$ cat src/rtl/aidan_mcnay_piso.sv
// aidan_mcnay_piso: parallel-in serial-out shifter with valid/ready handshake.
// A word is accepted in IDLE, then streamed one bit per accepted cycle.
// Build option: define AIDAN_MCNAY_PISO_LSB_FIRST_EN for LSB-first bit order
// (default build streams MSB first).
`ifndef AIDAN_MCNAY_PISO_SV
`define AIDAN_MCNAY_PISO_SV

module aidan_mcnay_piso #(
  parameter int unsigned nbits = 32
) (
  input  logic             clk,
  input  logic             reset,
  input  logic             load_en,
  input  logic [nbits-1:0] load_data,
  output logic             load_rdy,
  input  logic             out_rdy,
  output logic             out_valid,
  output logic             data_out,
  output logic             out_last
);

  localparam int unsigned CW = $clog2(nbits);

  localparam logic [0:0] IDLE  = 1'b0;
  localparam logic [0:0] SHIFT = 1'b1;

  localparam logic [CW-1:0] LAST_IDX = CW'(nbits - 1);
  localparam logic [CW-1:0] ONE      = CW'(1);

  logic [0:0]       state_q, state_d;
  logic [nbits-1:0] sreg_q,  sreg_d;
  logic [CW-1:0]    cnt_q,   cnt_d;

  logic load_fire;
  logic bit_accept;
  logic cur_bit;
  logic [nbits-1:0] sreg_shifted;

  // The bit on the wire always sits at the outgoing end of the shift register.
`ifdef AIDAN_MCNAY_PISO_LSB_FIRST_EN
  assign cur_bit      = sreg_q[0];
  assign sreg_shifted = {1'b0, sreg_q[nbits-1:1]};
`else
  assign cur_bit      = sreg_q[nbits-1];
  assign sreg_shifted = {sreg_q[nbits-2:0], 1'b0};
`endif

  assign load_rdy   = (state_q == IDLE);
  assign out_valid  = (state_q == SHIFT);
  assign out_last   = out_valid && (cnt_q == LAST_IDX);
  assign data_out   = out_valid && cur_bit;

  assign load_fire  = load_en && load_rdy;
  assign bit_accept = out_valid && out_rdy;

  // Next-state logic: capture on load, advance only on an accepted bit.
  always_comb begin
    state_d = state_q;
    sreg_d  = sreg_q;
    cnt_d   = cnt_q;
    case (state_q)
      IDLE: begin
        if (load_fire) begin
          sreg_d  = load_data;
          cnt_d   = '0;
          state_d = SHIFT;
        end
      end
      SHIFT: begin
        if (bit_accept) begin
          if (out_last) begin
            // Counter parks at the last index; it is cleared on the next load.
            state_d = IDLE;
          end else begin
            cnt_d  = cnt_q + ONE;
            sreg_d = sreg_shifted;
          end
        end
      end
      default: state_d = IDLE;
    endcase
  end

  // State registers with synchronous reset taking priority over everything.
  always_ff @(posedge clk) begin
    if (reset) begin
      state_q <= IDLE;
      sreg_q  <= '0;
      cnt_q   <= '0;
    end else begin
      state_q <= state_d;
      sreg_q  <= sreg_d;
      cnt_q   <= cnt_d;
    end
  end

endmodule

`endif

$ cat config.mk
export PLATFORM = ihp-sg13g2
export DESIGN_NAME = aidan_mcnay_piso
export DESIGN_NICKNAME = d
export VERILOG_FILES = /design/src/rtl/aidan_mcnay_piso.sv
export SDC_FILE = /design/constraint.sdc
export NUM_CORES = 1
export LEC_CHECK = 0
export BUFFER_PORTS_ARGS = -buffer_cell sg13g2_buf_1
export CORE_MARGIN = 25
export CORE_UTILIZATION = 51
export DETAILED_ROUTE_END_ITERATION = 8
export PLACE_DENSITY = 0.84
export SLEW_MARGIN = 20
export SYNTH_ARGS = -nofsm -noshare
export SYNTH_HDL_FRONTEND = slang
export SYNTH_SLANG_ARGS = --single-unit
export TNS_END_PERCENT = 5
$ cat constraint.sdc
create_clock -name clk -period 1 [get_ports clk]
set_clock_uncertainty 0.05 [all_clocks]
set_input_delay 0.15 -clock clk [delete_from_list [all_inputs] [get_ports clk]]
set_output_delay 0.15 -clock clk [all_outputs]
set_load 0.02 [all_outputs]
==> impl_results.md, run 1 <==
- Status: complete, but fails checks
- Failing checks: negative setup slack
- Post-DRT Antenna Nets: 0
- Share of cells above drive strength 1: 0.128
- Static leakage: 185 nW
- Metal4 Usage GRT: 0
- Fillers: 401
- Die area: 19300 µm²
- Hold path depth: 3
- HPWL Detailed: 6.70 mm
- Final setup fails: 34
- Global route overflow: 0
- Sink Count: 38
- GP Congestion: 0.493
- Endpoints failing hold: 0
- Hold Crit Class: in2reg
- Worst reg2reg endpoint: sreg_q[21]
- Clock insertion delay at the later pin of the skew report: 0.22 ns
- Worst reg2reg path depth: 6
- Die Wd: 139 µm
- Worst VDD drop: 0.00531 V
- Unrepaired setup endpoints after global routing: true
- Worst setup EP type: output pin
- Antenna violations before repair: 0
- Yosys reg bits: 38
- Top-count cell post-synth: nor3_1
- Sw Ratio: 0.183
- FP Rows: 23
- Gate Count Post-Synth: 256
- Wirelength per Cell: 22.7 µm
- Final worst slack: -0.0668 ns
- Post-Route WL: 8.54 mm
- Vias per cell: 5.54
- Post-synth top flop: dfrbpq_1
- Port Buf Inserts: 39
- N_diodes: 0
- Tapcells: 0
- Initial Util: 0.526
- Cells after DPL: 356
- Yosys warning count: 1
- Vias: 2083
- Final non-filler cell total: 376
- FF-to-FF Start: out_valid
- Actual slew at the worst max-slew pin: 0.194 ns
- Worst path required time: 0.80 ns
- Crit path to: data_out
- Height of the chip: 139 µm
- Crit Path Class: reg2out
- Max-fanout violation count: 0
- Rel. slew slack: 0.923
- Critical Path Start Type: register
- Setup TNS: -1.48 ns
- Area contributors post-synth: dfrbpq_1, nor3_1, a221oi_1
- Post-synth top area cell: dfrbpq_1
- I/O pin total: 40
- Global-route wire length before repair: 13.7 mm
- CTS tree: done
- Fmax: 937 MHz
- Crit path max fanout: 7
- P per Cell Area: 667 nW/µm²
- Worst R2R Setup Slack: -0.07 ns
- Synthesized area: 4040 µm²
- Core Region: 7680 µm²
- Clock transition at path regs: 0.04 ns
- Reg power frac: 0.648
- DR iter-0 viols: 117
- Worst Setup SP: out_valid
- Largest net degree at the start of global routing: 9
- Grt peak-use layer: Metal2
- Vias in the first global route: 2166
- CTS hold repair buffers: 0
- Metal3 Use GR: 0.0893
- Metal2 Use GR: 0.168
- Root buf cell: buf_4
- Clock power share: 0.220
- Sw Pwr: 0.631 mW
- Maxcap violations: 0
- Post-synthesis sequential area ratio: 0.461
- Number of remaining DRC errors: 0
- P_int: 2.81 mW
- Synth top cells by count: nor3_1, dfrbpq_1, inv_1
- Final period util: 1.07
- Final Max Tran Viols: 0
- Post-synth cell types: 22
- Post-layout nets: 407
- Crit path time final: 1.07 ns
- Clock buffer count from CTS: 9
- Top cell type's share of synthesized area: 0.461
- Logic pwr share: 0.132
- Total power: 3.44 mW
- GRT Total Usage: 0.0620
- Worst Path Arrival: 0.87 ns
- Synthesis-to-finish area growth: 27.6%
- CTS Buffer Depth: 2
- H-tree Lvls: 3
- Avg Cell Area, Syn: 15.8 µm²
- Pre-Repair DR Iteration Count: 4
- Hold_sp: load_data[0]
## metrics by stage
stage                      util  setup slack, ns  area [µm²]  hold WS [ns]
final                     0.672          -0.0668        5160        0.0719
after global routing      0.672           -0.138        5160        0.0602
after CTS                 0.664          -0.0851        5100        0.0521
after detailed placement  0.622          -0.0657        4780         0.246
after global placement    0.622         -0.00724        4780         0.238
after floorplan               -           0.0178        4310         0.228
## layout make-up
cell class / instances / area [µm²] / share of cell area
flip-flops and latches: 38 / 1870 / 0.362
multi-input cells: 156 / 1610 / 0.312
repair buffers: 93 / 1030 / 0.199
tie cells: 38 / 276 / 0.0535
inverters: 35 / 201 / 0.0391
clock buffers: 14 / 167 / 0.0324
clock inverters: 2 / 10.9 / 0.00211
## power groups by stage
| stage | combinational [mW] | clock [mW] | sequential, mW |
|---|---|---|---|
| detailed placement | 0.413 | 0 | 2.26 |
| floorplan | 0.263 | 0 | 2.24 |
| CTS | 0.433 | 0.776 | 2.23 |
| global route | 0.504 | 0.837 | 2.24 |
| finish | 0.454 | 0.756 | 2.23 |
| global placement | 0.397 | 0 | 2.25 |
## routing by layer
layer   wire [µm]  vias to the layer above
Metal1          -                     1131
Metal2       4700                      890
Metal3       3490                       62
Metal4        356                        0
Metal5          0                        -
## cells by family (layout without fill, tap and decap cells)
family | count (synthesis) | after routing | share of synthesized area
AO/OA/AOI/OAI | 43 | 43 | 0.141
flip-flops | 38 | 38 | 0.461
buffers and inverters | 61 | 144 | 0.141
multiplexers | 1 | 1 | 0.00449
other | 1 | 38 | 0.00180
AND/OR/NAND/NOR | 112 | 112 | 0.250
## state kept, by name, indices dropped and copies added, names as in the netlist
name,cells
sreg_q,32
out_valid,1
cnt_q,5
## cells in the final DEF (no fill, tap or decap), drive strengths merged
cell / Yosys / layout
buf: 26 / 107
nor3: 62 / 62
tiehi: 1 / 38
dfrbpq: 38 / 38
inv: 35 / 37
a221oi: 33 / 33
or2: 30 / 30
o21ai: 5 / 5
nand3: 5 / 5
nor2: 5 / 5
a21oi: 4 / 4
nand4: 3 / 3
nand2: 2 / 2
nor2b: 2 / 2
mux2: 1 / 1
a22oi: 1 / 1
and2: 1 / 1
nand2b: 1 / 1
and3: 1 / 1
## worst max-delay path, cell delays in order (launching register included)
cell and delay, ns:
dfrbpq_2 0.21, buf_2 0.10, inv_4 0.05, buf_8 0.08, nor2_2 0.09, buf_8 0.10
## repair_timing
action / 4_1_cts / 5_1_grt
setup buffers: 4 / 0
pin swaps: 37 / 9
resized for setup: 21 / 7
endpoints found under the hold margin: 0 / 0
endpoints found under the setup margin: 34 / 39
## worst min path at each step
| stage | end | slack (ns) |
|---|---|---|
| 2_1_floorplan | sreg_q[0] | 0.23 |
| 3_3_place_gp | sreg_q[22] | 0.24 |
| 3_5_place_dp | sreg_q[0] | 0.25 |
| 4_1_cts | sreg_q[0] | 0.05 |
| 5_1_grt | sreg_q[0] | 0.06 |
| 6_report | sreg_q[0] | 0.07 |
(Power assumes the default switching activity.)
==> run 2, diff against run 1 <==
- CORE_UTILIZATION: 51 -> 60
- CTS_CLUSTER_DIAMETER: default -> 40
- PLACE_DENSITY: 0.84 -> 0.93
- clock period: 1 -> 1.38 ns (I/O delays scaled with it)
==> run 2 against run 1 <==
Against the previous run: the flow now finishes without violations; flip-flop and latch count stayed put; clock-buffer cell count is 5 lower; critical path depth is 1 lower; routed wire length is 0.85% lower; via count is 5.3% higher; design area is 9.5% lower; first-iteration DRC count is 110% higher; non-clock buffer count is 12 lower; sequential power is 27% lower; sequential share of layout area is 3.9 points higher; power is 31% lower; register-to-register slack better by 0.24 ns; largest cell class unchanged.
==> impl_results.md, run 2 (synthesis gave the netlist of run 1 again) <==
- Status: finished clean
- Worst reg2reg endpoint: sreg_q[17]
- Pre-Repair DR Iteration Count: 4
- Clock buffer count from CTS: 9
- DR WL Metal3: 3.18 mm
- Static leakage: 135 nW
- HPWL Detailed: 6.64 mm
- Crit path time final: 1.30 ns
- CTS tree: done
- Hold Crit Class: in2reg
- Actual slew at the worst max-slew pin: 0.187 ns
- GP Congestion: 0.495
- Hold_ws: 0.132 ns
- Vias: 2193
- Crit Path Class: reg2out
- Commonest non-fill, non-tap cells in the layout: buf_1, nor3_1, tiehi
- Vias per cell: 6.11
- Metal2 WL: 4.62 mm
- Post-DRT Antenna Nets: 0
- Setup TNS: 0 ns
- Hold_sp: load_data[0]
- FF-to-FF Start: out_valid
- Maxcap violations: 0
- Root buf cell: buf_4
- Design Area, Final: 4670 µm²
- Core Region: 6480 µm²
- Crit path max fanout: 7
- Area occupied by registers: 1870 µm²
- Sink Count: 38
- Metal4 WL: 650 µm
- Share of cells above drive strength 1: 0.0390
- CTS Buffer Depth: 2
- Clock transition at path regs: 0.04 ns
- CTS hold repair buffers: 0
- Largest net degree at the start of global routing: 9
- Number of remaining DRC errors: 0
- Wirelength per Cell: 23.6 µm
- Fillers: 302
- Height of the chip: 132 µm
- N_diodes: 0
- Global route overflow: 0
- DR iter-0 viols: 241
- Worst path required time: 1.12 ns
- Worst Path Arrival: 1.05 ns
- Post-layout nets: 395
- Max-fanout violation count: 0
- Unrepaired setup endpoints after global routing: false
- Vias in the first global route: 2156
- Port Buf Inserts: 39
- Endpoints failing hold: 0
- P per Cell Area: 510 nW/µm²
- Total power: 2.38 mW
- Final setup fails: 0
- Worst VDD drop: 0.00592 V
- Hold path depth: 3
- Die Wd: 132 µm
- Synthesis-to-finish area growth: 15.5%
- Max reg flops: 32
- FP Rows: 21
- Tapcells: 0
- Post-Route WL: 8.47 mm
- Antenna violations before repair: 0
- Final period util: 0.944
- Cells after DPL: 346
- Die area: 17400 µm²
- Multi-input gate area: 1600 µm²
- I/O pin total: 40
- H-tree Lvls: 3
- Final Max Tran Viols: 0
- Final non-filler cell total: 359
- Worst Hold Endpoint: sreg_q[0]
- Register bank with the most flops: sreg_q
- Worst setup EP type: output pin
- Rel. slew slack: 0.925
- GRT Total Usage: 0.0685
- Commonest non-fill, non-tap cell in the layout: buf_1
- Worst R2R Setup Slack: 0.17 ns
- Worst reg2reg path depth: 5
- Fmax: 768 MHz
- Initial Util: 0.624
- Placed inst area: 4500 µm²
- Critical Path Start Type: register
- Clock insertion delay at the later pin of the skew report: 0.22 ns
- Global-route wire length before repair: 13.5 mm
## run 2: changes by cell type in the layout (fill, tap and decap cells not counted)
cell | previous run | this run
dfrbpq_2 | 2 | 4
buf_2 | 10 | 0
inv_1 | 35 | 37
nor2_2 | 2 | 0
buf_8 | 19 | 0
nor2_1 | 3 | 5
buf_1 | 66 | 81
inv_4 | 2 | 0
dfrbpq_1 | 36 | 34
buf_4 | 12 | 9
## run 2: report_power, final
group / switching, mW / total [mW] / internal, mW
sequential: 0.0287 / 1.62 / 1.59
combinational: 0.157 / 0.266 / 0.109
clock: 0.253 / 0.496 / 0.243
total: 0.438 / 2.38 / 1.94
## run 2: layout make-up
class	instances	area share
Timing Repair Buffer	81	0.126
Clock inverter	2	0.00233
Inverter	35	0.0408
Tie cell	38	0.0591
Clock buffer	9	0.0280
Multi-Input combinational cell	156	0.344
Sequential cell	38	0.400
## run 2: timing repair
action,CTS,global route
pin swaps,1,2
gates resized for setup,0,5
endpoints found under the setup margin,1,11
setup buffers,0,2
## run 2: worst max path at each step
| stage | startpoint | endpoint | slack, ns |
|---|---|---|---|
| after floorplan | out_valid | sreg_q[10] | 0.34 |
| after global placement | out_valid | sreg_q[20] | 0.22 |
| after detailed placement | out_valid | sreg_q[24] | 0.09 |
| after CTS | out_valid | out_last | 0.004 |
| after global routing | cnt_q[0] | out_last | 0.005 |
| final | out_valid | out_last | 0.08 |
## run 2: worst max-delay path, stage by stage, from the launching register on
cell and delay, ns:
dfrbpq_2 0.23, nand4_1 0.16, or2_2 0.21, inv_1 0.08
buf_1 0.14
## run 2: layer usage
metal   part of all wire  global-route usage
Metal2              0.55               0.194
Metal4             0.077             0.00342
Metal3              0.38              0.0897
Metal5            0.0012                   0
## run 2: stage by stage
| step | setup WS [ns] | utilization |
|---|---|---|
| 3_5_place_dp | 0.0879 | 0.695 |
| 5_1_grt | 0.00489 | 0.721 |
| 3_3_place_gp | 0.220 | 0.695 |
| 4_1_cts | 0.00377 | 0.717 |
| 6_report | 0.0771 | 0.721 |
| 2_1_floorplan | 0.336 | - |
==> run 3, diff against run 2 <==
- CORE_UTILIZATION: 60 -> 57
- PLACE_DENSITY: 0.93 -> 0.89
- clock period: 1.38 -> 1.45 ns (I/O delays scaled with it)
==> run 3 against run 2 <==
Against the previous run: utilization down 1.7 points; via count down 4.5%; die area is 3.3% higher; sequential power down 5%; cell count decreased by 0.56%; worst hold slack better by 0.012 ns; design area fell by 0.12%; critical path depth stayed put; clock power shrank 5.6%; critical endpoint unchanged; largest cell class unchanged.
==> impl_results.md, run 3 (synthesis gave the netlist of run 1 again) <==
- CP Buf/Inv Count: 2
- Crit Path Class: reg2out
- Metal2 WL: 4.03 mm
- Endpoints failing hold: 0
- Register bank with the most flops: sreg_q
- Vias in the first global route: 2061
- Worst Path Arrival: 1.07 ns
- Total power: 2.26 mW
- CP peak stage delay: 0.24 ns
- I/O pin total: 40
- Post_cts resized: 0
- Die area: 18000 µm²
- DR iter-0 viols: 199
- Final period util: 0.919
- Hold Crit Class: in2reg
- Maxcap violations: 0
- GRT Total Usage: 0.0626
- Post-Route WL: 7.83 mm
- GP Congestion: 0.510
- Unrepaired setup endpoints after global routing: false
- CTS tree: done
- CTS hold repair buffers: 0
- Synthesis-to-finish area growth: 15.4%
- Fmax: 750 MHz
- Setup TNS: 0 ns
- Number of remaining DRC errors: 0
- Status: finished clean
- Height of the chip: 134 µm
- Static leakage: 140 nW
- Crit path cell chain: nand4_1 > or2_1 > inv_1 > buf_1
- Worst Setup SP: cnt_q[2]
- Vias per cell: 5.87
- Final worst slack: 0.117 ns
- P per Cell Area: 484 nW/µm²
- Root buf cell: buf_4
- Worst reg2reg path depth: 5
- Global-route wire length before repair: 12.6 mm
- Die Wd: 134 µm
- Crit path time final: 1.33 ns
- Sink Count: 38
- Worst setup EP type: output pin
- Initial Util: 0.610
- Tapcells: 0
- CTS Buffer Depth: 2
- DR WL Metal3: 3.29 mm
- Hold_ws: 0.144 ns
- Hold path depth: 3
- Clock insertion delay at the later pin of the skew report: 0.22 ns
- Actual slew at the worst max-slew pin: 0.189 ns
- Worst VDD drop: 0.00411 V
- Clock transition at path regs: 0.04 ns
- N_diodes: 0
- Max-fanout violation count: 0
- DP Worst Slack: 0.176 ns
- Commonest non-fill, non-tap cell in the layout: buf_1
- Share of cells above drive strength 1: 0.0448
- Post-layout nets: 393
- Worst path required time: 1.18 ns
- Max reg flops: 32
- Antenna violations before repair: 0
- Core Region: 6630 µm²
- Rel. slew slack: 0.925
- Pre-Repair DR Iteration Count: 4
- H-tree Lvls: 3
- Utilization after layout: 0.703
- Crit path depth: 4
- CP top delay family: simple AND/OR/NAND/NOR gates
- Global route overflow: 0
- Metal4 WL: 492 µm
- Post-DRT Antenna Nets: 0
- Final Max Tran Viols: 0
- Crit-path slowest cell: dfrbpq_1
- Wirelength per Cell: 21.9 µm
- Uppermost layer routed: Metal5
- Commonest non-fill, non-tap cells in the layout: buf_1, nor3_1, dfrbpq_1, tiehi, inv_1
- Vias: 2094
- Crit path to: out_last
- Post-CTS Setup Repair Bufs: 0
- Worst R2R Setup Slack: 0.14 ns
- Critical Path Start Type: register
- Worst reg2reg endpoint: sreg_q[18]
- FP Rows: 21
- FF-to-FF Start: cnt_q[2]
- HPWL Detailed: 6.28 mm
- Port Buf Inserts: 39
- Final setup fails: 0
- Clock buffer count from CTS: 9
- Largest net degree at the start of global routing: 9
- Crit path max fanout: 6
[run 3: cell count changes in the layout (fill, tap and decap cells not counted), sizes merged]
cell,change
buf,-2
[run 3: worst reg2reg max path, stage by stage (launching register included)]
cell and delay (ns):
dfrbpq_1 0.24, nand4_1 0.21, o21ai_1 0.19, buf_2 0.17
buf_1 0.19, a221oi_1 0.13
[run 3: power breakdown]
group | internal (mW) | switching [mW] | total (mW)
Clock | 0.231 | 0.237 | 0.468
Sequential | 1.51 | 0.0278 | 1.54
Combinational | 0.107 | 0.141 | 0.248
Total | 1.85 | 0.406 | 2.26
[run 3: final cells by class]
type	count	area [µm²]
fill	346	1970
sequential	38	1860
multi-input combinational	156	1600
timing repair buffer	79	591
tie	38	276
inverter	35	191
clock buffer	9	131
clock inverter	2	10.9
[run 3: per-stage QoR]
step                      std cells  instance area [µm²]
final                           357                 4660
after global routing            357                 4660
after CTS                       357                 4660
after detailed placement        346                 4520
after global placement          346                 4520
after floorplan                 293                 4310
[run 3: how the worst min path moves through the flow]
stage                      start          to
floorplan              sreg_q[0]   sreg_q[0]
global placement      sreg_q[22]  sreg_q[22]
detailed placement     sreg_q[7]   sreg_q[7]
CTS                 load_data[0]   sreg_q[0]
global route        load_data[0]   sreg_q[0]
finish              load_data[0]   sreg_q[0]
[run 3: layer usage]
metal / vias up / track usage
Metal3: 77 / 0.0934
Metal1: 1095 / -
Metal5: - / 0
Metal2: 919 / 0.165
Metal4: 3 / 0
